### config.mk
export PLATFORM = asap7
export DESIGN_NAME = blink_monitor
export DESIGN_NICKNAME = d
export VERILOG_FILES = /design/src/rtl/blink_monitor.sv
export SDC_FILE = /design/constraint.sdc
export NUM_CORES = 1
export LEC_CHECK = 0
export BUFFER_PORTS_ARGS = -buffer_cell BUFx2_ASAP7_75t_R
export CAP_MARGIN = 5
export CORE_MARGIN = 0.75
export CORE_UTILIZATION = 45
export CORNER = WC
export CTS_BUF_LIST = BUFx8_ASAP7_75t_R
export CTS_CLUSTER_DIAMETER = 50
export DETAILED_ROUTE_END_ITERATION = 8
export PLACE_DENSITY_LB_ADDON = 0.2
export SYNTH_ARGS = -nofsm -noshare
export SYNTH_HDL_FRONTEND = slang
export SYNTH_SLANG_ARGS = --single-unit
### constraint.sdc
# times in ps, capacitances in fF
create_clock -name clk -period 615 [get_ports clk]
set_input_delay 123 -clock clk [delete_from_list [all_inputs] [get_ports clk]]
set_output_delay 123 -clock clk [all_outputs]
set_load 5 [all_outputs]
### src/rtl/blink_monitor.sv
`timescale 1ns/100ps
// blink_monitor: measures rising-to-rising period and high time of an
// asynchronous blink line, and flags a line that has stopped toggling.
module blink_monitor #(
    parameter int CNT_W   = 32,
    parameter int TIMEOUT = 50000000
) (
    input  logic             clk,
    input  logic             rst_n,
    input  logic             led_in,
    output logic [CNT_W-1:0] period,
    output logic [CNT_W-1:0] high_time,
    output logic             meas_valid,
    output logic             stuck,
    output logic             stuck_level
);
    localparam logic [1:0] IDLE = 2'd0;
    localparam logic [1:0] HIGH = 2'd1;
    localparam logic [1:0] LOW  = 2'd2;

    localparam logic [CNT_W-1:0] TO_MAX  = CNT_W'(TIMEOUT);
    localparam logic [CNT_W-1:0] TO_LAST = CNT_W'(TIMEOUT - 1);

    logic             s1, s2, d;
    logic             rise, fall, any_edge, timeout_hit;
    logic [CNT_W-1:0] cnt, hi_lat, tcnt;
    logic [1:0]       state;

    function automatic logic [CNT_W-1:0] sat_inc(input logic [CNT_W-1:0] v);
        return (v == {CNT_W{1'b1}}) ? v : v + CNT_W'(1);
    endfunction

    assign rise        = s2 & ~d;
    assign fall        = ~s2 & d;
    assign any_edge    = rise | fall;
    assign timeout_hit = ~any_edge & (tcnt == TO_LAST);

    // Synchronizer stage
    always_ff @(posedge clk or negedge rst_n) begin
        if (!rst_n) begin
            s1 <= 1'b0;
            s2 <= 1'b0;
            d  <= 1'b0;
        end else begin
            s1 <= led_in;
            s2 <= s1;
            d  <= s2;
        end
    end

    // Measurement counters
    always_ff @(posedge clk or negedge rst_n) begin
        if (!rst_n) begin
            cnt    <= '0;
            hi_lat <= '0;
        end else begin
            cnt <= rise ? CNT_W'(1) : sat_inc(cnt);
            if (fall)
                hi_lat <= cnt;
            else if (timeout_hit)
                hi_lat <= '0;
        end
    end

    // Edge timeout stage
    always_ff @(posedge clk or negedge rst_n) begin
        if (!rst_n) begin
            tcnt        <= '0;
            stuck       <= 1'b0;
            stuck_level <= 1'b0;
        end else begin
            if (any_edge)
                tcnt <= '0;
            else if (tcnt != TO_MAX)
                tcnt <= tcnt + CNT_W'(1);

            if (any_edge) begin
                stuck <= 1'b0;
            end else if (timeout_hit) begin
                stuck       <= 1'b1;
                stuck_level <= s2;
            end
        end
    end

    // Period FSM and registered outputs
    always_ff @(posedge clk or negedge rst_n) begin
        if (!rst_n) begin
            state      <= IDLE;
            period     <= '0;
            high_time  <= '0;
            meas_valid <= 1'b0;
        end else begin
            meas_valid <= 1'b0;
            if (timeout_hit) begin
                state <= IDLE;
            end else begin
                case (state)
                    IDLE: if (rise) state <= HIGH;
                    HIGH: if (fall) state <= LOW;
                    LOW: begin
                        if (rise) begin
                            state      <= HIGH;
                            period     <= cnt;
                            high_time  <= hi_lat;
                            meas_valid <= 1'b1;
                        end
                    end
                    default: state <= IDLE;
                endcase
            end
        end
    end

endmodule

==> results of run 1 <==
per-stage QoR:
stage / util (%) / area, sq um / cells / setup WS [ps]
after floorplan: - / 119.8 / 871 / 87.64
after global placement: 51.69 / 127.6 / 1043 / 75.53
after detailed placement: 51.69 / 127.6 / 1043 / 71.33
after CTS: 53.47 / 132.0 / 1071 / 68.27
after global routing: 53.47 / 132.0 / 1071 / 52.34
final: 53.47 / 132.0 / 1071 / 67.06
power breakdown:
group / internal [mW] / switching (mW) / total [mW]
sequential: 0.268 / 0.0189 / 0.288
combinational: 0.112 / 0.173 / 0.285
clock: 0.0981 / 0.0869 / 0.185
total: 0.478 / 0.279 / 0.758
synthesized netlist by cell type (all sizes together):
| cell | count | share of area, % |
|---|---|---|
| DFFASRHQN | 168 | 57 |
| NAND2 | 89 | 6.9 |
| INV | 86 | 3.3 |
| OA21 | 68 | 6.2 |
| BUF | 47 | 3.1 |
| AND3 | 36 | 2.8 |
| OAI22 | 32 | 4.1 |
| OR3 | 32 | 2.5 |
| OAI21 | 21 | 2.2 |
| AND2 | 20 | 1.6 |
| OR4 | 19 | 1.7 |
| OR2 | 16 | 1.2 |
| XOR2 | 12 | 1.7 |
| OR5 | 10 | 1.0 |
| OA211 | 9 | 0.93 |
| AND4 | 8 | 0.73 |
| AO21 | 6 | 0.47 |
| AOI21 | 6 | 0.62 |
| NOR2 | 5 | 0.39 |
| NOR3 | 3 | 0.43 |
| XNOR2 | 3 | 0.43 |
| AND5 | 2 | 0.21 |
| AOI211 | 2 | 0.31 |
| AO22 | 1 | 0.12 |
| AO32 | 1 | 0.10 |
| NAND3 | 1 | 0.14 |
| TIEHI | 1 | 0.039 |
area by class of cell:
type                    instances  area (sq um)
flip-flops and latches        168         63.69
tie cells                     168         7.348
repair buffers                103         7.990
clock buffers                  22         3.849
multi-input cells             402         41.48
inverters                      86         3.762
fillers                      1294         114.9
clock inverters                 6        0.5249
well taps                     116         3.383
worst paths after layout:
check | startpoint | endpoint | slack, ps | depth (start not counted)
setup / recovery | tcnt[1] | tcnt[17] | 67 | 7
hold / removal | led_in | s1 | 33 | 1
setup reg to reg | tcnt[1] | tcnt[17] | 67 | 7
hold reg to reg | s1 | s2 | 68 | 1
max in group asynchronous | rst_n | high_time[19] | 396 | 2
min in group asynchronous | rst_n | high_time[0] | 35 | 1
cells by family (layout without fill, tap and decap cells):
| logic type | after synthesis | in the layout | share of synthesized area (%) |
|---|---|---|---|
| buffers and inverters | 133 | 217 | 6.481 |
| other | 1 | 168 | 0.03889 |
| AO/OA/AOI/OAI | 146 | 146 | 15.05 |
| XOR/XNOR | 15 | 15 | 2.139 |
| flip-flops | 168 | 168 | 56.62 |
| AND/OR/NAND/NOR | 241 | 241 | 19.68 |
state kept, by name, indices dropped and copies added (netlist names), 2 cells and up:
name	cells
cnt	32
high_time	32
state	2
tcnt	32
period	32
hi_lat	32
worst register-to-register path, delay by kind of cell (launching register included):
kind	cells	stage delay, ps
XOR/XNOR	1	45
buffers and inverters	1	52
flip-flops	1	116
AND/OR/NAND/NOR	5	306
per-layer routing:
metal  share of wire [%]  vias up
M5                   2.3        0
M7                     0        -
M1                     -     2655
M4                   7.4       52
M6                     0        0
M3                    49      318
M2                    41     3987
==> impl_metrics.py, run 1 <==
metrics = {
    "floorplanning": {
        "core-area_sq_um": 246.9,
        "dieArea_sq_um": 299.6,
        "num_rows": 58,
        "io_pins": 70,
        "die_y_microns": 17.31,
        "die_x_microns": 17.31,
        "start_util_pct": 45.55,
    },
    "routing": {
        "drtIter0Drc": 165,
        "final_antenna_net_count": 0,
        "dr_wl_m3_microns": 920,
        "drtPass1Iterations": 3,
        "wirelength_microns": 1877,
        "vias": 7012,
        "m4_length_microns": 139,
        "viasPerCell": 6.547,
        "routedWlPerCell_microns": 1.753,
        "wl_m2_microns": 773,
        "drcViolationCount": 0,
    },
    "timing": {
        "skew_ps": 6.656,
        "fmax_mhz": 1825,
        "finalHoldViolations": 0,
        "max_slew.worst_pin.slew_ps": 233.0,
        "min_period_over_period_pct": 89.10,
        "rsz0062_at_grt": "false",
        "finalSetupViolations": 0,
        "maxSlewViolCount": 0,
        "fin_crit_ps": 547.9,
        "whs_ps": 32.71,
        "slew_headroom_pct": 27.20,
        "fin_tns_setup_ps": 0,
    },
    "final_layout": {
        "drive_gt1_share_pct": 27.33,
        "layout_common_cells": "DFFASRHQNx1 (168), TIEHIx1 (168), BUFx2 (94)",
        "n_antenna_cell": 0,
        "syn_to_final_growth_pct": 17.37,
        "finalNetCount": 949,
    },
    "synth": {
        "syn_inst": 704,
        "yosysWarningCount": 1,
        "ys_seq_area_share_pct": 56.62,
        "syn_area_per_cell_sq_um": 0.1598,
        "ys_ff_latch": 168,
        "synth_cell_types": 29,
        "netlist_area_sq_um": 112.5,
    },
    "global_routing": {
        "gr-usage-m4_pct": 2.134,
        "grt_pass1_vias": 6393,
        "grt_first_pass_wirelength_microns": 3130,
        "grt_overflow": 0,
        "grt_usage_pct": 7.936,
        "grt_use_m3_pct": 15.28,
        "grt_max_degree": 72,
        "busiest_layer": "M2",
        "gr-usage-m2_pct": 19.77,
    },
    "clock_tree": {
        "ctsResizeCount": 0,
        "clock_sinks": 168,
        "clk_latency_ps": 91,
        "cts_made_buffers": 17,
        "cts_tree": "done",
        "ctsHoldBuffers": 0,
        "path_clk_slew_ps": 24,
        "h-tree-depth": 4,
        "clockRootBuffer": "BUFx8",
        "clock_path_buffers": 2,
        "cts_setup_buffers": 0,
    },
    "setup_path": {
        "critical_path.cell_chain": "OR5x1 -> OR4x1 -> BUFx3 -> OR3x1 -> OR2x2 -> XNOR2x2 -> AND2x2",
        "worst-path-buf-inv": 1,
        "startpoint_type": "register",
        "crit_slowest_cell": "DFFASRHQNx1",
        "crit_fanout": 13,
        "required_ps": 675,
        "slowest_delay_ps": 116,
        "crit_type": "reg2reg",
        "arrival_ps": 608,
        "crit_family": "simple AND/OR/NAND/NOR gates",
        "critPathCaptureType": "register",
    },
    "placed_design": {
        "dp_hpwl_microns": 1306,
        "io_buffer_count": 69,
        "gp_congestion": 0.5422,
    },
    "worst_hold_path": {
        "hold_class": "in2reg",
    },
    "power": {
        "peakVddDrop_v": 0.002252,
        "fin_total_pwr_mw": 0.7580,
        "power_density_nw_per_um2": 5742,
        "leakagePower_nw": 1233,
    },
    "job": {
        "cap_viol_max_count": 0,
    },
    "run_status": {
        "outcome": "finished, final reports clean",
    },
}
Power figures use the tool's default switching activity.
==> run 2: changes to the inputs <==
- RECOVER_POWER: default -> 100
==> impl_metrics.py, run 2 (synthesis results as in run 1) <==
metrics = {
    "worst_hold_path": {
        "min_from": "led_in",
        "hold_class": "in2reg",
        "hold_depth": 1,
        "min_to": "s1",
    },
    "final_layout": {
        "drive_gt1_share_pct": 27.23,
        "finalNetCount": 949,
        "syn_to_final_growth_pct": 17.06,
        "final_area_sq_um": 131.7,
        "layout_common_cells": "DFFASRHQNx1 (168), TIEHIx1 (168), BUFx2 (101)",
        "final_core_util_pct": 53.32,
        "stdcell_count": 1071,
        "n_antenna_cell": 0,
    },
    "setup_path": {
        "startpoint_type": "register",
        "crit_type": "reg2reg",
        "critPathCaptureType": "register",
        "r2r_start": "tcnt[1]",
        "crit_fanout": 13,
        "r2r_end": "tcnt[17]",
        "r2r_slack_ps": 54,
        "arrival_ps": 621,
        "required_ps": 675,
        "worst_r2r_path_depth": 7,
    },
    "timing": {
        "skew_ps": 6.454,
        "max_slew.worst_pin.slew_ps": 535.6,
        "fin_crit_ps": 561.5,
        "finalSetupViolations": 0,
        "maxSlewViolCount": 138,
        "rsz0062_at_grt": "false",
        "whs_ps": 32.25,
        "fmax_mhz": 1781,
        "fin_ws_ps": 53.54,
        "fin_tns_setup_ps": 0,
        "finalHoldViolations": 0,
        "slew_headroom_pct": -67.36,
        "min_period_over_period_pct": 91.29,
    },
    "clock_tree": {
        "cts_setup_buffers": 0,
        "cts_made_buffers": 17,
        "clockRootBuffer": "BUFx8",
        "clk_latency_ps": 91,
        "ctsHoldBuffers": 0,
        "path_clk_slew_ps": 25,
        "ctsResizeCount": 0,
        "clock_sinks": 168,
        "cts_tree": "done",
        "h-tree-depth": 4,
        "clock_path_buffers": 2,
    },
    "placed_design": {
        "gp_congestion": 0.5422,
        "io_buffer_count": 69,
        "place_area_sq_um": 127.6,
        "post-place-cells": 1043,
        "place_ws_ps": 71.33,
        "dp_hpwl_microns": 1306,
    },
    "power": {
        "fin_total_pwr_mw": 0.7584,
        "peakVddDrop_v": 0.002252,
        "leakagePower_nw": 1218,
        "power_density_nw_per_um2": 5760,
    },
    "floorplanning": {
        "dieArea_sq_um": 299.6,
        "die_x_microns": 17.31,
        "core-area_sq_um": 246.9,
        "num_rows": 58,
        "die_y_microns": 17.31,
        "io_pins": 70,
        "start_util_pct": 45.55,
    },
    "job": {
        "cap_viol_max_count": 0,
    },
    "routing": {
        "drtIter0Drc": 128,
        "drtPass1Iterations": 3,
        "final_antenna_net_count": 0,
        "wirelength_microns": 1880,
        "vias": 6995,
        "drcViolationCount": 0,
        "viasPerCell": 6.531,
        "routedWlPerCell_microns": 1.755,
    },
    "run_status": {
        "failed_checks": "slew limit",
        "outcome": "finished, violations left",
    },
    "global_routing": {
        "grt_max_degree": 72,
        "grt_pass1_vias": 6393,
        "grt_overflow": 0,
        "grt_first_pass_wirelength_microns": 3130,
        "grt_usage_pct": 7.936,
    },
}
[run 2: changes by cell type in the layout (fill, tap and decap cells not counted)]
cell,delta
BUFx2,+7
AO32x2,-1
BUFx3,-3
BUFx8,-1
BUFx5,-1
BUFx6f,-2
AO32x1,+1
[run 2: critical path, stage by stage, from the launching register on]
cell         delay (ps)
DFFASRHQNx1         117
OR5x1                97
OR4x1                74
BUFx2                62
OR3x1                63
OR2x2                47
XNOR2x2              45
AND2x2               27
[run 2: final cells by class]
class / count / area [sq um]
Clock buffer: 22 / 3.849
Tie cell: 168 / 7.348
Fill cell: 1294 / 115.3
Tap cell: 116 / 3.383
Multi-Input combinational cell: 402 / 41.47
Timing Repair Buffer: 103 / 7.655
Clock inverter: 6 / 0.5249
Sequential cell: 168 / 63.69
Inverter: 86 / 3.762
[run 2: how the worst max path moves through the flow]
stage | from | end | slack, ps | depth (start not counted)
floorplan | tcnt[1] | tcnt[31] | 88 | 6
global placement | tcnt[1] | tcnt[17] | 76 | 7
detailed placement | tcnt[1] | tcnt[17] | 71 | 7
CTS | tcnt[1] | tcnt[17] | 68 | 7
global route | tcnt[1] | hi_lat[2] | 29 | 6
finish | tcnt[1] | tcnt[17] | 54 | 7
[run 2: routing by layer]
layer	wire, microns	global-route usage [%]	vias up
M5	44	2.051	0
M3	930	15.28	281
M7	0	0	-
M1	-	-	2655
M2	781	19.77	4007
M6	0	0	0
M4	124	2.134	52
[run 2: report_power, final]
part           internal [mW]  switching (mW)  total (mW)  leakage [nW]
registers              0.268          0.0188       0.288           345
logic                  0.111           0.173       0.286           793
clock network         0.0981          0.0871       0.185          81.1
==> run 3: changes to the inputs <==
- REMOVE_ABC_BUFFERS: default -> 1
==> impl_metrics.py, run 3 (synthesis results as in run 1) <==
metrics = {
    "routing": {
        "drtIter0Drc": 157,
        "wirelength_microns": 1896,
        "vias": 7047,
        "drcViolationCount": 0,
        "viasPerCell": 6.543,
        "final_antenna_net_count": 0,
        "routedWlPerCell_microns": 1.760,
        "drtPass1Iterations": 4,
    },
    "floorplanning": {
        "start_util_pct": 45.55,
        "die_y_microns": 17.31,
        "core-area_sq_um": 246.9,
        "die_x_microns": 17.31,
        "num_rows": 58,
        "io_pins": 70,
        "dieArea_sq_um": 299.6,
    },
    "final_layout": {
        "seq_area_sq_um": 63.69,
        "final_area_sq_um": 132.1,
        "fill_cells": 1331,
        "drive_gt1_share_pct": 27.58,
        "finalNetCount": 951,
        "final_core_util_pct": 53.49,
        "stdcell_count": 1077,
        "multi_input_area_sq_um": 41.47,
        "syn_to_final_growth_pct": 17.42,
        "layout_common_cells": "DFFASRHQNx1 (168), TIEHIx1 (168), BUFx2 (102)",
        "n_antenna_cell": 0,
    },
    "setup_path": {
        "slowest_delay_ps": 116,
        "required_ps": 675,
        "crit_fanout": 13,
        "r2r_slack_ps": 52,
        "crit_slowest_cell": "DFFASRHQNx1",
        "crit_type": "reg2reg",
        "r2r_end": "tcnt[17]",
        "critPathCaptureType": "register",
        "worst_r2r_path_depth": 7,
        "r2r_start": "tcnt[1]",
        "arrival_ps": 622,
        "critical_path.cell_chain": "OR5x1 -> OR4x1 -> BUFx2 -> OR3x1 -> OR2x2 -> XNOR2x2 -> AND2x2",
        "startpoint_type": "register",
    },
    "clock_tree": {
        "path_clk_slew_ps": 26,
        "cts_tree": "done",
        "h-tree-depth": 4,
        "clk_latency_ps": 92,
        "clock_path_buffers": 2,
        "clockRootBuffer": "BUFx8",
        "ctsHoldBuffers": 0,
        "clock_sinks": 168,
        "cts_made_buffers": 17,
        "cts_setup_buffers": 0,
        "ctsResizeCount": 0,
    },
    "placed_design": {
        "place_area_sq_um": 127.7,
        "post-place-cells": 1045,
        "io_buffer_count": 69,
        "place_ws_ps": 69.80,
        "gp_congestion": 0.5531,
        "dp_hpwl_microns": 1331,
    },
    "global_routing": {
        "grt_overflow": 0,
        "grt_usage_pct": 7.968,
        "grt_max_degree": 72,
        "grt_first_pass_wirelength_microns": 3152,
        "grt_pass1_vias": 6346,
    },
    "timing": {
        "maxSlewViolCount": 72,
        "fmax_mhz": 1778,
        "fin_ws_ps": 52.49,
        "fin_crit_ps": 562.5,
        "max_slew.worst_pin.slew_ps": 503.1,
        "finalHoldViolations": 0,
        "finalSetupViolations": 0,
        "rsz0062_at_grt": "false",
        "skew_ps": 6.691,
        "min_period_over_period_pct": 91.46,
        "slew_headroom_pct": -57.22,
        "whs_ps": 30.31,
    },
    "worst_hold_path": {
        "min_from": "led_in",
        "hold_depth": 1,
        "hold_class": "in2reg",
        "min_to": "s1",
    },
    "run_status": {
        "failed_checks": "slew limit",
        "outcome": "finished, violations left",
    },
    "job": {
        "cap_viol_max_count": 0,
    },
    "power": {
        "power_density_nw_per_um2": 5759,
        "leakagePower_nw": 1218,
        "peakVddDrop_v": 0.003119,
    },
}
## run 3: cell types whose count changed in the layout (fill, tap and decap cells not counted)
cell,previous run,this run
BUFx2,101,102
BUFx3,0,3
BUFx6f,2,0
BUFx8,22,21
CKINVDCx5p33,0,1
INVx1,86,87
INVx2,0,2
INVx3,1,3
INVx4,4,3
## run 3: cell type report
class	instances	share of cell area (%)
clock buffers	21	2.782
multi-input cells	402	31.39
clock inverters	11	0.8058
flip-flops and latches	168	48.22
well taps	116	2.561
repair buffers	105	5.828
tie cells	168	5.564
inverters	86	2.848
## run 3: per-layer routing
metal | global-route usage, % | routed length, microns | vias up
M1 | - | - | 2663
M2 | 20.08 | 795 | 4040
M3 | 15.27 | 932 | 299
M4 | 2.173 | 128 | 45
M5 | 1.889 | 39 | 0
M6 | 0 | 0 | 0
M7 | 0 | 0 | -
## run 3: worst max path at each step
stage	endpoint	cells past startpoint	slack [ps]	from
after CTS	tcnt[17]	7	66	tcnt[1]
after global placement	tcnt[17]	7	75	tcnt[1]
after detailed placement	tcnt[17]	7	70	tcnt[1]
after floorplan	high_time[0]	4	-493	s2
after global routing	hi_lat[20]	7	29	s2
final	tcnt[17]	7	52	tcnt[1]
## run 3: power breakdown
part | internal [mW] | total [mW] | leakage (nW) | switching, mW
combinational | 0.112 | 0.286 | 791 | 0.174
clock | 0.0961 | 0.187 | 82.2 | 0.0909
sequential | 0.268 | 0.287 | 345 | 0.0186
## run 3: per-stage QoR
stage	power (mW)	setup TNS, ps
global route	0.7895	0
detailed placement	0.5809	0
floorplan	0.5178	-38467
CTS	0.7670	0
global placement	0.5793	0
finish	0.7607	0
## run 3: worst max-delay path, delay by kind of cell (launching register included)
kind | cells | cell delay, ps
simple gates | 5 | 309
flops | 1 | 116
buf+inv | 1 | 61
xor+xnor | 1 | 44
